This run uses the IHP SG13G2 PDK with a modified .lib file. The gates' delay, capacitance and power values were changed, so the results differ from those of the original IHP SG13G2. The other PDK files (.lef, .gds, wire RC) are unchanged.

**src/rtl/m_ifetch.sv**
```systemverilog
// Instruction fetch stage: a word-addressed store feeding a registered fetch beat under valid/ready flow control.
// Optional macro IFETCH_BOUNDS_EN adds out-of-range detection on fetch and write addresses.
module m_ifetch #(
    parameter int          DATA_W   = 32,
    parameter int          DEPTH    = 64,
    parameter logic [31:0] RESET_PC = 32'h0000_0000
) (
    input  logic              w_clk,
    input  logic              w_rst,
    input  logic              w_ready,
    input  logic              w_redirect,
    input  logic [31:0]       w_redirect_pc,
    input  logic              w_we,
    input  logic [31:0]       w_waddr,
    input  logic [DATA_W-1:0] w_wdata,
    output logic [DATA_W-1:0] r_inst,
    output logic [31:0]       r_pc,
    output logic              r_valid,
    output logic              r_err
);
    // Handshake: a beat is transferred on any edge where r_valid and w_ready are both 1;
    // the output register may refill whenever it is empty or being drained.
    localparam int AW = $clog2(DEPTH);

    logic [DATA_W-1:0] mem_q [DEPTH];

    logic [31:0]       f_pc_q, f_pc_d;
    logic [DATA_W-1:0] r_inst_q, r_inst_d;
    logic [31:0]       r_pc_q, r_pc_d;
    logic              r_valid_q, r_valid_d;
    logic              r_err_q, r_err_d;

    logic              adv;
    logic [AW-1:0]     rd_idx;
    logic [AW-1:0]     wr_idx;
    logic [DATA_W-1:0] fetch_inst;
    logic              fetch_err;
    logic              wr_ok;

    assign adv    = !r_valid_q || w_ready;
    assign rd_idx = f_pc_q[AW+1:2];
    assign wr_idx = w_waddr[AW+1:2];

`ifdef IFETCH_BOUNDS_EN
    localparam logic [32:0] LIMIT = 33'(DEPTH) * 33'd4;

    always_comb begin
        fetch_err  = ({1'b0, f_pc_q} >= LIMIT);
        fetch_inst = fetch_err ? '0 : mem_q[rd_idx];
        wr_ok      = ({1'b0, w_waddr} < LIMIT);
    end
`else
    always_comb begin
        fetch_err  = 1'b0;
        fetch_inst = mem_q[rd_idx];
        wr_ok      = 1'b1;
    end
`endif

    // Redirect outranks both advance and stall; the pending beat is discarded.
    always_comb begin
        f_pc_d    = f_pc_q;
        r_inst_d  = r_inst_q;
        r_pc_d    = r_pc_q;
        r_valid_d = r_valid_q;
        r_err_d   = r_err_q;
        if (w_redirect) begin
            f_pc_d    = {w_redirect_pc[31:2], 2'b00};
            r_valid_d = 1'b0;
        end else if (adv) begin
            r_inst_d  = fetch_inst;
            r_pc_d    = f_pc_q;
            r_valid_d = 1'b1;
            r_err_d   = fetch_err;
            f_pc_d    = f_pc_q + 32'd4;
        end
    end

    always_ff @(posedge w_clk) begin
        if (w_rst) begin
            f_pc_q    <= RESET_PC;
            r_inst_q  <= '0;
            r_pc_q    <= '0;
            r_valid_q <= 1'b0;
            r_err_q   <= 1'b0;
        end else begin
            f_pc_q    <= f_pc_d;
            r_inst_q  <= r_inst_d;
            r_pc_q    <= r_pc_d;
            r_valid_q <= r_valid_d;
            r_err_q   <= r_err_d;
        end
    end

    // Store is never reset; a same-edge read sees the old word.
    always_ff @(posedge w_clk) begin
        if (w_we && wr_ok) begin
            mem_q[wr_idx] <= w_wdata;
        end
    end

    assign r_inst  = r_inst_q;
    assign r_pc    = r_pc_q;
    assign r_valid = r_valid_q;
    assign r_err   = r_err_q;
endmodule

```
**config.mk**
```make
export PLATFORM = ihp-sg13g2
export DESIGN_NAME = m_ifetch
export DESIGN_NICKNAME = d
export VERILOG_FILES = /design/src/rtl/m_ifetch.sv
export SDC_FILE = /design/constraint.sdc
export NUM_CORES = 2
export LEC_CHECK = 0
export BUFFER_PORTS_ARGS = -buffer_cell sg13g2_buf_2
export CAP_MARGIN = 40
export CORE_ASPECT_RATIO = 0.7
export CORE_MARGIN = 17
export CORE_UTILIZATION = 53
export CTS_BUF_LIST = sg13g2_buf_4 sg13g2_buf_8
export CTS_CLUSTER_SIZE = 4
export DETAILED_ROUTE_END_ITERATION = 16
export LIB_FILES = /design/modified/sg13g2_stdcell_typ_1p20V_25C.lib
export PLACE_DENSITY = 0.74
export SYNTH_ARGS = -nofsm -noshare
export SYNTH_HDL_FRONTEND = slang
export SYNTH_SLANG_ARGS = --single-unit
```
**constraint.sdc**
```tcl
create_clock -name w_clk -period 2.35 [get_ports w_clk]
set_input_delay 0 -clock w_clk [delete_from_list [all_inputs] [get_ports w_clk]]
set_output_delay 0 -clock w_clk [all_outputs]
set_load 0.01 [all_outputs]
```
**ihp-sg13g2_excerpts/config.mk**
```make
# Excerpt of ihp-sg13g2/config.mk
# The design's config.mk overrides what is set with ?=.
export DONT_USE_CELLS += \
sg13g2_lgcp_1 \
sg13g2_sighold \
sg13g2_slgcp_1 \
sg13g2_dfrbp_2
export IO_PLACER_V ?= Metal2
export IO_PLACER_H ?= Metal3
export MIN_ROUTING_LAYER    ?= Metal2
export MAX_ROUTING_LAYER    ?= Metal5
```
**ihp-sg13g2_excerpts/tech.lef**
```lef
# Excerpt of ihp-sg13g2/lef/sg13g2_tech.lef
LAYER Metal1
  TYPE ROUTING ;
  DIRECTION HORIZONTAL ;
  PITCH 0.42 ;
  WIDTH 0.16 ;
END Metal1
LAYER Metal2
  TYPE ROUTING ;
  DIRECTION VERTICAL ;
  PITCH 0.48 ;
  WIDTH 0.20 ;
END Metal2
LAYER Metal3
  TYPE ROUTING ;
  DIRECTION HORIZONTAL ;
  PITCH 0.42 ;
  WIDTH 0.20 ;
END Metal3
LAYER Metal4
  TYPE ROUTING ;
  DIRECTION VERTICAL ;
  PITCH 0.48 ;
  WIDTH 0.20 ;
END Metal4
LAYER Metal5
  TYPE ROUTING ;
  DIRECTION HORIZONTAL ;
  PITCH 0.42 ;
  WIDTH 0.20 ;
END Metal5
# Excerpt of ihp-sg13g2/lef/sg13g2_stdcell.lef
SITE CoreSite
  CLASS CORE ;
  SIZE 0.48 BY 3.78 ;
END CoreSite
```
**ihp-sg13g2_excerpts/setRC.tcl**
```tcl
# Excerpt of ihp-sg13g2/setRC.tcl
# Resistance in kohm and capacitance in pF, per um of wire. Final timing uses extracted values instead.
set_layer_rc -layer Metal2 -resistance 2.53519E-03 -capacitance 1.69121E-04
set_layer_rc -layer Metal3 -resistance 1.54329E-03 -capacitance 1.82832E-04
set_layer_rc -layer Metal4 -resistance 6.31424E-04 -capacitance 1.66454E-04
set_layer_rc -layer Metal5 -resistance 6.84051E-04 -capacitance 8.57431E-05
set_wire_rc -signal -resistance 2.07259E-03 -capacitance 1.73072E-04
set_wire_rc -clock -resistance 2.48603E-03 -capacitance 1.44812E-04
```
**ihp-sg13g2_excerpts/modified/cells.lib**
```liberty
/* Modified .lib (not the original IHP SG13G2 values) */
/* An excerpt, not the whole library; the values are the modified ones that the flow read. It holds,
   for a selection of cell families, the type with the most instances after synthesis. It also
   covers part of the worst setup path after synthesis. Some of that path's arcs have their delay
   table, with only the index points near the path's slews and loads. The other tables are samples,
   cut to their first index points. Other cells, attributes and tables are omitted. */
/* /design/modified/sg13g2_stdcell_typ_1p20V_25C.lib (modified) */
library (sg13g2_stdcell_typ_1p20V_25C) {
  delay_model : table_lookup;
  capacitive_load_unit (1,pf);
  leakage_power_unit : "1pW";
  time_unit : "1ns";
  voltage_unit : "1V";
  input_threshold_pct_fall : 50;
  input_threshold_pct_rise : 50;
  nom_voltage : 1.2;
  output_threshold_pct_fall : 50;
  output_threshold_pct_rise : 50;
  slew_lower_threshold_pct_fall : 20;
  slew_lower_threshold_pct_rise : 20;
  slew_upper_threshold_pct_fall : 80;
  slew_upper_threshold_pct_rise : 80;
  power_lut_template (POWER_7x7ds1) {
    variable_1 : input_transition_time;
    variable_2 : total_output_net_capacitance;
  }
  lu_table_template (TIMING_DELAY_7x7ds1) {
    variable_1 : input_net_transition;
    variable_2 : total_output_net_capacitance;
  }
  power_lut_template (passive_POWER_7x1ds1) {
    variable_1 : input_transition_time;
  }
  cell (sg13g2_a21oi_1) {
    area : 9.072;
    cell_leakage_power : 68.6862;
    pin (Y) {
      direction : "output";
      function : "!((A1*A2)+B1)";
      timing () {
        related_pin : "A1";
        timing_sense : negative_unate;
        timing_type : combinational;
        cell_rise (TIMING_DELAY_7x7ds1) {
          index_1 ("0.0186, 0.0966, 0.174");
          index_2 ("0.001, 0.0234");
          values ( \
            "0.0295534, 0.112583", \
            "0.0457681, 0.133032", \
            "0.0546441, 0.150225" \
          );
        }
      }
    }
    pin (A1) {
      direction : "input";
      capacitance : 0.00313448;
      rise_capacitance : 0.00310536;
      fall_capacitance : 0.0031636;
    }
    pin (A2) {
      direction : "input";
      capacitance : 0.00317147;
      rise_capacitance : 0.00321965;
      fall_capacitance : 0.00312329;
    }
    pin (B1) {
      direction : "input";
      capacitance : 0.00299342;
      rise_capacitance : 0.00306675;
      fall_capacitance : 0.0029201;
    }
  }
  cell (sg13g2_and2_1) {
    area : 9.072;
    cell_leakage_power : 105.96;
    pin (X) {
      direction : "output";
      function : "(A*B)";
    }
    pin (A) {
      direction : "input";
      capacitance : 0.00223745;
      rise_capacitance : 0.00223905;
      fall_capacitance : 0.00223585;
    }
    pin (B) {
      direction : "input";
      capacitance : 0.00223179;
      rise_capacitance : 0.00227876;
      fall_capacitance : 0.00218481;
    }
  }
  cell (sg13g2_and4_2) {
    area : 16.3296;
    pin (X) {
      direction : "output";
      function : "(A*B*C*D)";
      timing () {
        related_pin : "B";
        timing_sense : positive_unate;
        timing_type : combinational;
        cell_rise (TIMING_DELAY_7x7ds1) {
          index_1 ("0.0186, 0.0966");
          index_2 ("0.001, 0.0468");
          values ( \
            "0.146497, 0.240038", \
            "0.175568, 0.269049" \
          );
        }
      }
    }
    pin (A) {
      direction : "input";
      capacitance : 0.00208883;
      rise_capacitance : 0.00208116;
      fall_capacitance : 0.00209651;
    }
    pin (B) {
      direction : "input";
      capacitance : 0.00219347;
      rise_capacitance : 0.00222791;
      fall_capacitance : 0.00215904;
    }
    pin (C) {
      direction : "input";
      capacitance : 0.00219154;
      rise_capacitance : 0.00223414;
      fall_capacitance : 0.00214895;
    }
    pin (D) {
      direction : "input";
      capacitance : 0.00219745;
      rise_capacitance : 0.00224832;
      fall_capacitance : 0.00214658;
    }
  }
  cell (sg13g2_buf_2) {
    area : 9.072;
    cell_leakage_power : 105.296;
    pin (X) {
      direction : "output";
      function : "A";
      internal_power () {
        related_pin : "A";
        rise_power (POWER_7x7ds1) {
          index_1 ("0.0186, 0.0966");
          index_2 ("0.001, 0.0468");
          values ( \
            "0.00990782, 0.0109133", \
            "0.00963779, 0.0103881" \
          );
        }
      }
    }
    pin (A) {
      direction : "input";
      capacitance : 0.00293357;
      rise_capacitance : 0.00298256;
      fall_capacitance : 0.00288458;
    }
  }
  cell (sg13g2_buf_8) {
    area : 23.5872;
    pin (X) {
      direction : "output";
      function : "A";
      timing () {
        related_pin : "A";
        timing_sense : positive_unate;
        timing_type : combinational;
        cell_rise (TIMING_DELAY_7x7ds1) {
          index_1 ("0.0186, 0.0966, 0.174");
          index_2 ("0.001, 0.1872");
          values ( \
            "0.0592226, 0.136434", \
            "0.0992992, 0.177757", \
            "0.125373, 0.205911" \
          );
        }
      }
    }
    pin (A) {
      direction : "input";
      capacitance : 0.00959367;
      rise_capacitance : 0.00975391;
      fall_capacitance : 0.00943345;
    }
  }
  cell (sg13g2_dfrbpq_1) {
    area : 48.9888;
    cell_leakage_power : 290.994;
    pin (Q) {
      direction : "output";
      function : "IQ";
      timing () {
        related_pin : "CLK";
        timing_sense : non_unate;
        timing_type : rising_edge;
        cell_rise (TIMING_DELAY_7x7ds1) {
          index_1 ("0.0186, 0.0966, 0.174");
          index_2 ("0.001, 0.0234");
          values ( \
            "0.0890978, 0.126287", \
            "0.110513, 0.14803", \
            "0.125145, 0.162593" \
          );
        }
      }
    }
    pin (CLK) {
      direction : "input";
      capacitance : 0.00360058;
      rise_capacitance : 0.00386016;
      fall_capacitance : 0.00329775;
      internal_power () {
        rise_power (passive_POWER_7x1ds1) {
          index_1 ("0.0186, 0.0966, 0.174");
          values ( \
            "0.00927931, 0.00895482, 0.008977" \
          );
        }
      }
    }
    pin (D) {
      direction : "input";
      capacitance : 0.00184551;
      rise_capacitance : 0.00183239;
      fall_capacitance : 0.00185864;
    }
    pin (RESET_B) {
      direction : "input";
      capacitance : 0.00661266;
      rise_capacitance : 0.00662557;
      fall_capacitance : 0.00660189;
    }
    ff (IQ,IQN) {
      clear : "RESET_B'";
      clocked_on : "CLK";
      next_state : "D";
    }
  }
  cell (sg13g2_inv_1) {
    area : 5.4432;
    cell_leakage_power : 40.9521;
    pin (Y) {
      direction : "output";
      function : "!(A)";
      timing () {
        related_pin : "A";
        timing_sense : negative_unate;
        timing_type : combinational;
        cell_rise (TIMING_DELAY_7x7ds1) {
          index_1 ("0.0186, 0.0966, 0.174");
          index_2 ("0.001, 0.0234");
          values ( \
            "0.0135727, 0.056032", \
            "0.02629, 0.0840701", \
            "0.0326431, 0.10628" \
          );
        }
      }
    }
    pin (A) {
      direction : "input";
      capacitance : 0.0030395;
      rise_capacitance : 0.00309435;
      fall_capacitance : 0.00298465;
    }
  }
  cell (sg13g2_mux2_1) {
    area : 18.144;
    cell_leakage_power : 142.877;
    pin (X) {
      direction : "output";
      function : "(!S*A0)+(S*A1)";
      timing () {
        related_pin : "A0";
        timing_sense : positive_unate;
        timing_type : combinational;
        cell_rise (TIMING_DELAY_7x7ds1) {
          index_1 ("0.0186, 0.0966, 0.174");
          index_2 ("0.001, 0.0234");
          values ( \
            "0.0590995, 0.111927", \
            "0.0856657, 0.138743", \
            "0.103744, 0.157489" \
          );
        }
      }
      internal_power () {
        related_pin : "S";
        rise_power (POWER_7x7ds1) {
          index_1 ("0.0186, 0.0966, 0.174");
          index_2 ("0.001, 0.0234");
          values ( \
            "0.00599067, 0.00624186", \
            "0.00593038, 0.00616884", \
            "0.00590979, 0.00610152" \
          );
        }
      }
    }
    pin (A0) {
      direction : "input";
      capacitance : 0.00361472;
      rise_capacitance : 0.00366991;
      fall_capacitance : 0.0035595;
    }
    pin (A1) {
      direction : "input";
      capacitance : 0.00374999;
      rise_capacitance : 0.00380497;
      fall_capacitance : 0.00369502;
    }
    pin (S) {
      direction : "input";
      capacitance : 0.0065654;
      rise_capacitance : 0.00662557;
      fall_capacitance : 0.00650524;
    }
  }
  cell (sg13g2_nand2_1) {
    area : 7.2576;
    cell_leakage_power : 51.9972;
    pin (Y) {
      direction : "output";
      function : "!(A*B)";
    }
    pin (A) {
      direction : "input";
      capacitance : 0.00305909;
      rise_capacitance : 0.0031033;
      fall_capacitance : 0.00301487;
    }
    pin (B) {
      direction : "input";
      capacitance : 0.00315681;
      rise_capacitance : 0.00328179;
      fall_capacitance : 0.00303181;
    }
  }
  cell (sg13g2_nand4_1) {
    area : 10.8864;
    pin (Y) {
      direction : "output";
      function : "!(A*B*C*D)";
      timing () {
        related_pin : "D";
        timing_sense : negative_unate;
        timing_type : combinational;
        cell_fall (TIMING_DELAY_7x7ds1) {
          index_1 ("0.0186, 0.0966, 0.174");
          index_2 ("0.001, 0.0234, 0.039");
          values ( \
            "0.0804676, 0.253063, 0.371936", \
            "0.10553, 0.281285, 0.400508", \
            "0.122705, 0.304033, 0.423777" \
          );
        }
      }
    }
    pin (A) {
      direction : "input";
      capacitance : 0.00304329;
      rise_capacitance : 0.00307662;
      fall_capacitance : 0.00300995;
    }
    pin (B) {
      direction : "input";
      capacitance : 0.00319096;
      rise_capacitance : 0.0032934;
      fall_capacitance : 0.00308851;
    }
    pin (C) {
      direction : "input";
      capacitance : 0.00321081;
      rise_capacitance : 0.00332673;
      fall_capacitance : 0.0030949;
    }
    pin (D) {
      direction : "input";
      capacitance : 0.0031793;
      rise_capacitance : 0.00330855;
      fall_capacitance : 0.00305007;
    }
  }
  cell (sg13g2_nor2_1) {
    area : 7.2576;
    cell_leakage_power : 65.5096;
    pin (Y) {
      direction : "output";
      function : "!(A+B)";
    }
    pin (A) {
      direction : "input";
      capacitance : 0.00304068;
      rise_capacitance : 0.00301218;
      fall_capacitance : 0.00306918;
    }
    pin (B) {
      direction : "input";
      capacitance : 0.00291906;
      rise_capacitance : 0.00299277;
      fall_capacitance : 0.00284534;
    }
  }
  cell (sg13g2_nor4_2) {
    area : 21.7728;
    pin (Y) {
      direction : "output";
      function : "!(A+B+C+D)";
      timing () {
        related_pin : "B";
        timing_sense : negative_unate;
        timing_type : combinational;
        cell_rise (TIMING_DELAY_7x7ds1) {
          index_1 ("0.0186, 0.0966, 0.174");
          index_2 ("0.001, 0.0468");
          values ( \
            "0.0723534, 0.259222", \
            "0.089605, 0.277377", \
            "0.100833, 0.291817" \
          );
        }
      }
    }
    pin (A) {
      direction : "input";
      capacitance : 0.00575888;
      rise_capacitance : 0.00569235;
      fall_capacitance : 0.0058254;
    }
    pin (B) {
      direction : "input";
      capacitance : 0.00571716;
      rise_capacitance : 0.00569981;
      fall_capacitance : 0.0057345;
    }
    pin (C) {
      direction : "input";
      capacitance : 0.00567206;
      rise_capacitance : 0.00570015;
      fall_capacitance : 0.00564397;
    }
    pin (D) {
      direction : "input";
      capacitance : 0.00553397;
      rise_capacitance : 0.00571868;
      fall_capacitance : 0.00534926;
    }
  }
  cell (sg13g2_o21ai_1) {
    area : 9.072;
    cell_leakage_power : 131.706;
    pin (Y) {
      direction : "output";
      function : "!((A1+A2)*B1)";
      timing () {
        related_pin : "A1";
        timing_sense : negative_unate;
        timing_type : combinational;
        cell_rise (TIMING_DELAY_7x7ds1) {
          index_1 ("0.0186, 0.0966");
          index_2 ("0.001, 0.0234");
          values ( \
            "0.0641678, 0.214682", \
            "0.0915344, 0.245791" \
          );
        }
      }
    }
    pin (A1) {
      direction : "input";
      capacitance : 0.0032704;
      rise_capacitance : 0.00336025;
      fall_capacitance : 0.00318055;
    }
    pin (A2) {
      direction : "input";
      capacitance : 0.00324038;
      rise_capacitance : 0.00342171;
      fall_capacitance : 0.00305905;
    }
    pin (B1) {
      direction : "input";
      capacitance : 0.00311334;
      rise_capacitance : 0.00320063;
      fall_capacitance : 0.00302605;
    }
  }
  cell (sg13g2_or2_1) {
    area : 9.072;
    cell_leakage_power : 65.4901;
    pin (X) {
      direction : "output";
      function : "(A+B)";
      timing () {
        related_pin : "A";
        timing_sense : positive_unate;
        timing_type : combinational;
        cell_rise (TIMING_DELAY_7x7ds1) {
          index_1 ("0.0186, 0.0966");
          index_2 ("0.001, 0.0234");
          values ( \
            "0.0326927, 0.0709578", \
            "0.0542476, 0.0928162" \
          );
        }
      }
    }
    pin (A) {
      direction : "input";
      capacitance : 0.00222187;
      rise_capacitance : 0.00221337;
      fall_capacitance : 0.00223037;
    }
    pin (B) {
      direction : "input";
      capacitance : 0.00206741;
      rise_capacitance : 0.00211406;
      fall_capacitance : 0.00202074;
    }
  }
  cell (sg13g2_tiehi) {
    area : 7.2576;
    cell_leakage_power : 42.3883;
    pin (L_HI) {
      direction : "output";
      function : "1";
    }
  }
  cell (sg13g2_xnor2_1) {
    area : 14.5152;
    cell_leakage_power : 167.5;
    pin (Y) {
      direction : "output";
      function : "!(A^B)";
      timing () {
        related_pin : "A";
        timing_sense : non_unate;
        timing_type : combinational;
        cell_rise (TIMING_DELAY_7x7ds1) {
          index_1 ("0.0186, 0.0966");
          index_2 ("0.001, 0.0234, 0.039");
          values ( \
            "0.0511323, 0.17523, 0.259766", \
            "0.0770215, 0.205468, 0.290346" \
          );
        }
      }
    }
    pin (A) {
      direction : "input";
      capacitance : 0.00528448;
      rise_capacitance : 0.00531568;
      fall_capacitance : 0.00525328;
    }
    pin (B) {
      direction : "input";
      capacitance : 0.00478301;
      rise_capacitance : 0.00480303;
      fall_capacitance : 0.00476299;
    }
  }
}
```
The following results are with the modified .lib, not the original.
The excerpt's cells in the synthesized netlist
Instances and area: mux2_1 (number 2215, area of all instances 40189.0 um2); dfrbpq_1 (number 2141, area of all instances 104885.0 um2); buf_2 (number 374, area of all instances 3392.9 um2); nand2_1 (number 188, area of all instances 1364.4 um2); o21ai_1 (number 177, area of all instances 1605.7 um2); nor2_1 (number 172, area of all instances 1248.3 um2); a21oi_1 (number 101, area of all instances 916.3 um2); nand4_1 (number 51, area of all instances 555.2 um2); and2_1 (number 39, area of all instances 353.8 um2); xnor2_1 (number 11, area of all instances 159.7 um2); buf_8 (number 10, area of all instances 235.9 um2); inv_1 (number 10, area of all instances 54.4 um2); or2_1 (number 7, area of all instances 63.5 um2); and4_2 (number 2, area of all instances 32.7 um2); nor4_2 (number 1, area of all instances 21.8 um2); tiehi (number 1, area of all instances 7.3 um2); other types (19) (number 1335, area of all instances 25398.8 um2); all cells (number 6835, area of all instances 180484.7 um2).

Worst setup path after synthesis, arc by arc
OpenSTA, ideal clock, no wires.

Kind: reg-to-reg. Clock arrival at the launching flip-flop: 0.0000 ns.

Arc by arc: dfrbpq_1 (timing arc CLK -> Q, edges rise -> rise, input transition 0.0000 ns, fanout 1, output load 0.0194 pF, cell delay 0.1145 ns); buf_16 (timing arc A -> X, edges rise -> rise, input transition 0.0501 ns, fanout 10, output load 0.0255 pF, cell delay 0.0806 ns); and4_2 (timing arc D -> X, edges rise -> rise, input transition 0.0231 ns, fanout 1, output load 0.0098 pF, cell delay 0.1773 ns); buf_8 (timing arc A -> X, edges rise -> rise, input transition 0.0518 ns, fanout 3, output load 0.0088 pF, cell delay 0.0795 ns); nand4_1 (timing arc D -> Y, edges rise -> fall, input transition 0.0209 ns, fanout 3, output load 0.0117 pF, cell delay 0.1639 ns); nor4_2 (timing arc B -> Y, edges fall -> rise, input transition 0.1589 ns, fanout 1, output load 0.0098 pF, cell delay 0.1350 ns); buf_8 (timing arc A -> X, edges rise -> rise, input transition 0.1022 ns, fanout 7, output load 0.0382 pF, cell delay 0.1169 ns); and4_2 (timing arc B -> X, edges rise -> rise, input transition 0.0380 ns, fanout 1, output load 0.0098 pF, cell delay 0.1716 ns); buf_8 (timing arc A -> X, edges rise -> rise, input transition 0.0518 ns, fanout 4, output load 0.0108 pF, cell delay 0.0804 ns); nand4_1 (timing arc D -> Y, edges rise -> fall, input transition 0.0219 ns, fanout 1, output load 0.0031 pF, cell delay 0.0976 ns); nand4_1 (timing arc B -> Y, edges fall -> rise, input transition 0.0728 ns, fanout 1, output load 0.0018 pF, cell delay 0.0522 ns).

Arrival: 1.2696 ns. Data required time: 2.2808 ns. Setup slack: 1.0112 ns.

The following results are with the modified .lib, not the original.
==> summary.txt <==
Outcome
  • Status: finished with violations
  • Failing checks: fanout limit

Timing
  • Max frequency: 0.431 GHz
  • Rel. slew slack: 64.3%
  • Clock skew: 20.1 ps
  • Max-fanout violation count: 1
  • Setup TNS Final: 0 ps
  • RSZ-0062 raised after global routing: false
  • Fin. max-slew vios: 0
  • Worst slew pin tran: 894 ps
  • Final setup viols: 0
  • Crit share post-route: 98.7%
  • Hold Fails Final Rpt: 0
  • Min Tclk post-route: 2320 ps

Critical path
  • CP cell instances: dlygate4sd3_1, buf_2, nor2b_1, dlygate4sd3_1, nand2_1, nor2_1, dlygate4sd3_1, mux2_1
  • Critical path launch point type: primary input
  • R2r setup slk: 120 ps
  • WP data arrival: 2850 ps
  • Crit Path Class: primary input to flop
  • Crit path top cell by count: dlygate4sd3_1
  • Worst EP required: 2880 ps
  • Worst Setup SP: w_we
  • Slowest cell delay on critical path: 640 ps
  • RR Startpoint: f_pc_q[4]
  • Crit-path max FO: 7
  • Critical path capture point type: flop
  • CP max stage cell: dlygate4sd3_1

Finish
  • Most common cell after layout, fill and taps aside: mux2_1
  • Design area: 221000 µm²
  • Syn-to-layout area delta: 22.4%
  • Most frequent cells in the layout: 2215 x mux2_1, 2141 x tiehi, 2140 x dfrbpq_1
  • Share of cells above drive strength 1: 12.4%
  • Post-layout nets: 10300
  • Layout Utilization: 65.5%

Routing
  • Routed Metal4 length: 13800 µm
  • Via-per-instance ratio: 6.21
  • Drt first pass iters: 5
  • Overall routed net length: 409000 µm
  • Residual DRC: 0
  • DRT Metal2 WL: 193000 µm
  • Metal3 wire len: 200000 µm
  • Final ANT Viol Nets: 0
  • DR WL/cell: 39.6 µm
  • Vias: 64200
  • DRT iter0 DRCs: 3322

Placed design
  • RD Place Congestion: 0.482
  • Post-DP Area: 200000 µm²
  • HPWL Detailed: 298000 µm
  • I/O Buffers: 135

Floorplanning
  • Core ar.: 337000 µm²
  • Std cell rows: 128
  • Die H: 522 µm
  • Starting Density: 53.5%
  • I/O pin count: 167
  • Num tapcells: 0
  • Die area: 382000 µm²
  • Die Wd: 731 µm

GRT
  • Number of global-route vias before repair: 68500
  • Overflow after GRT: 0
  • Total Routing Usage GR: 13.4%
  • Initial antenna violation count: 11
  • Largest net degree at the start of global routing: 17
  • First-pass GRT wire length: 586000 µm

Synth
  • Synth unique cells: 35
  • Post-synthesis sequential area ratio: 58.1%
  • Synth top area share: 58.1%
  • Number of synthesized register bits: 2141
  • Syn avg cell area: 26.4 µm²
  • Yosys warnings: 1
  • Largest area contributor in the netlist: dfrbpq_1
  • Area contributors post-synth: dfrbpq_1 58%, mux2_1 22%, mux4_1 9.3%
  • Syn Inst Count: 6835
  • Mapped Area: 180000 µm²

Power and ir drop
  • Pwr/cell area: 430 nW/µm²
  • Static Leak: 6180 nW
  • Peak VDD IR: 10.6 mV

CTS
  • Root Buffer: buf_8
  • Clock buffer count from CTS: 681
  • CTS tree: done
  • Clk buf depth: 4
  • Clock-pin slew on the worst setup and hold paths: 30 ps
  • H-tree depth: 7
  • Clk sink count: 2141
  • Clock Latency Late Sink: 600 ps

Worst hold path
  • Worst hold path class: primary input to flop
  • Hold_sp: w_wdata[18]

Job
  • # Max-Cap Violations: 0
## path summary, 6_finish.rpt
path / to / cells past startpoint
worst max register to register: f_pc_q[27] / 9
worst min register to register: r_pc[11] / 2
worst min-delay path: mem_q[50][18] / 3
worst max-delay path: mem_q[28][10] / 8
## kinds of logic (layout without fill, tap and decap cells)
group                     after synthesis  after routing  synth area share [%]
DFF                                  2141           2141                  58.1
buffers and inverters                 843           2195                  4.23
xor gates and xnor gates               14             14                 0.113
AOI/OAI and AO/OA                     420            420                  2.37
muxes                                2655           2655                  31.6
other                                   2           2145               0.00804
and+or+nand+nor                       760            760                  3.61
## registers in the layout, summed over array words and instances, names as in the netlist
| signal | cells |
|---|---|
| mem_q | 2048 |
| r_inst | 32 |
| f_pc_q | 30 |
| r_pc | 30 |
| r_valid | 1 |
## critical path: cells and delay by family
kind,cells,cell delay (ps)
AND/OR/NAND/NOR,3,1020
buffers and inverters,4,1700
multiplexers,1,130
## where the power goes
part	switching, mW	internal, mW
Combinational	3.84	3.43
Clock	14.1	24.9
Sequential	1.98	46.7
Total	19.9	75.0
## timing repair
item,CTS,global route
setup buffers,0,2
gates resized for setup,0,2
endpoints found under the setup margin,0,14
hold endpoints to repair,1170,0
hold buffers,163,0
## stage by stage
stage | cells | power (mW) | setup WS (ps) | hold slack, ps
6_report | 10300 | 94.9 | 31.2 | 113
5_1_grt | 10300 | 97.4 | 53.9 | 14.7
4_1_cts | 10300 | 94.5 | 88.6 | 11.7
3_5_place_dp | 9378 | 55.8 | 345 | 140
3_3_place_gp | 9377 | 55.5 | 345 | 140
2_1_floorplan | 8977 | 53.4 | 1010 | 67.9
## synth_stat cells, drive strengths merged
master,number
nor3,33
xnor2,11
nand4,51
and2,39
nand3b,10
a221oi,51
or2,7
xor2,3
and4,14
nand2b,115
nand3,76
inv,10
mux4,440
and3,3
o21ai,177
or4,3
nand2,188
a22oi,73
a21oi,101
nor4,15
dfrbpq,2141
tiehi,1
buf,833
mux2,2215
tielo,1
a21o,18
nor2b,33
nor2,173
## area by class of cell
type,count,area [µm²]
Tie cell,2144,15600
Sequential cell,2141,105000
Clock inverter,1,7.26
Fill cell,14500,116000
Multi-Input combinational cell,3849,68000
Clock buffer,786,18500
Antenna cell,1,5.44
Timing Repair Buffer,1398,13900
Inverter,10,54.4
## layer usage
metal | part of all wire [%] | GRT usage, % | vias to the layer above
Metal2 | 47 | 29.2 | 30700
Metal5 | 0.36 | 0.142 | -
Metal4 | 3.4 | 0.542 | 60
Metal3 | 49 | 24.1 | 1622
Metal1 | - | - | 31800
Note: power is estimated with default switching activity, not from simulation.
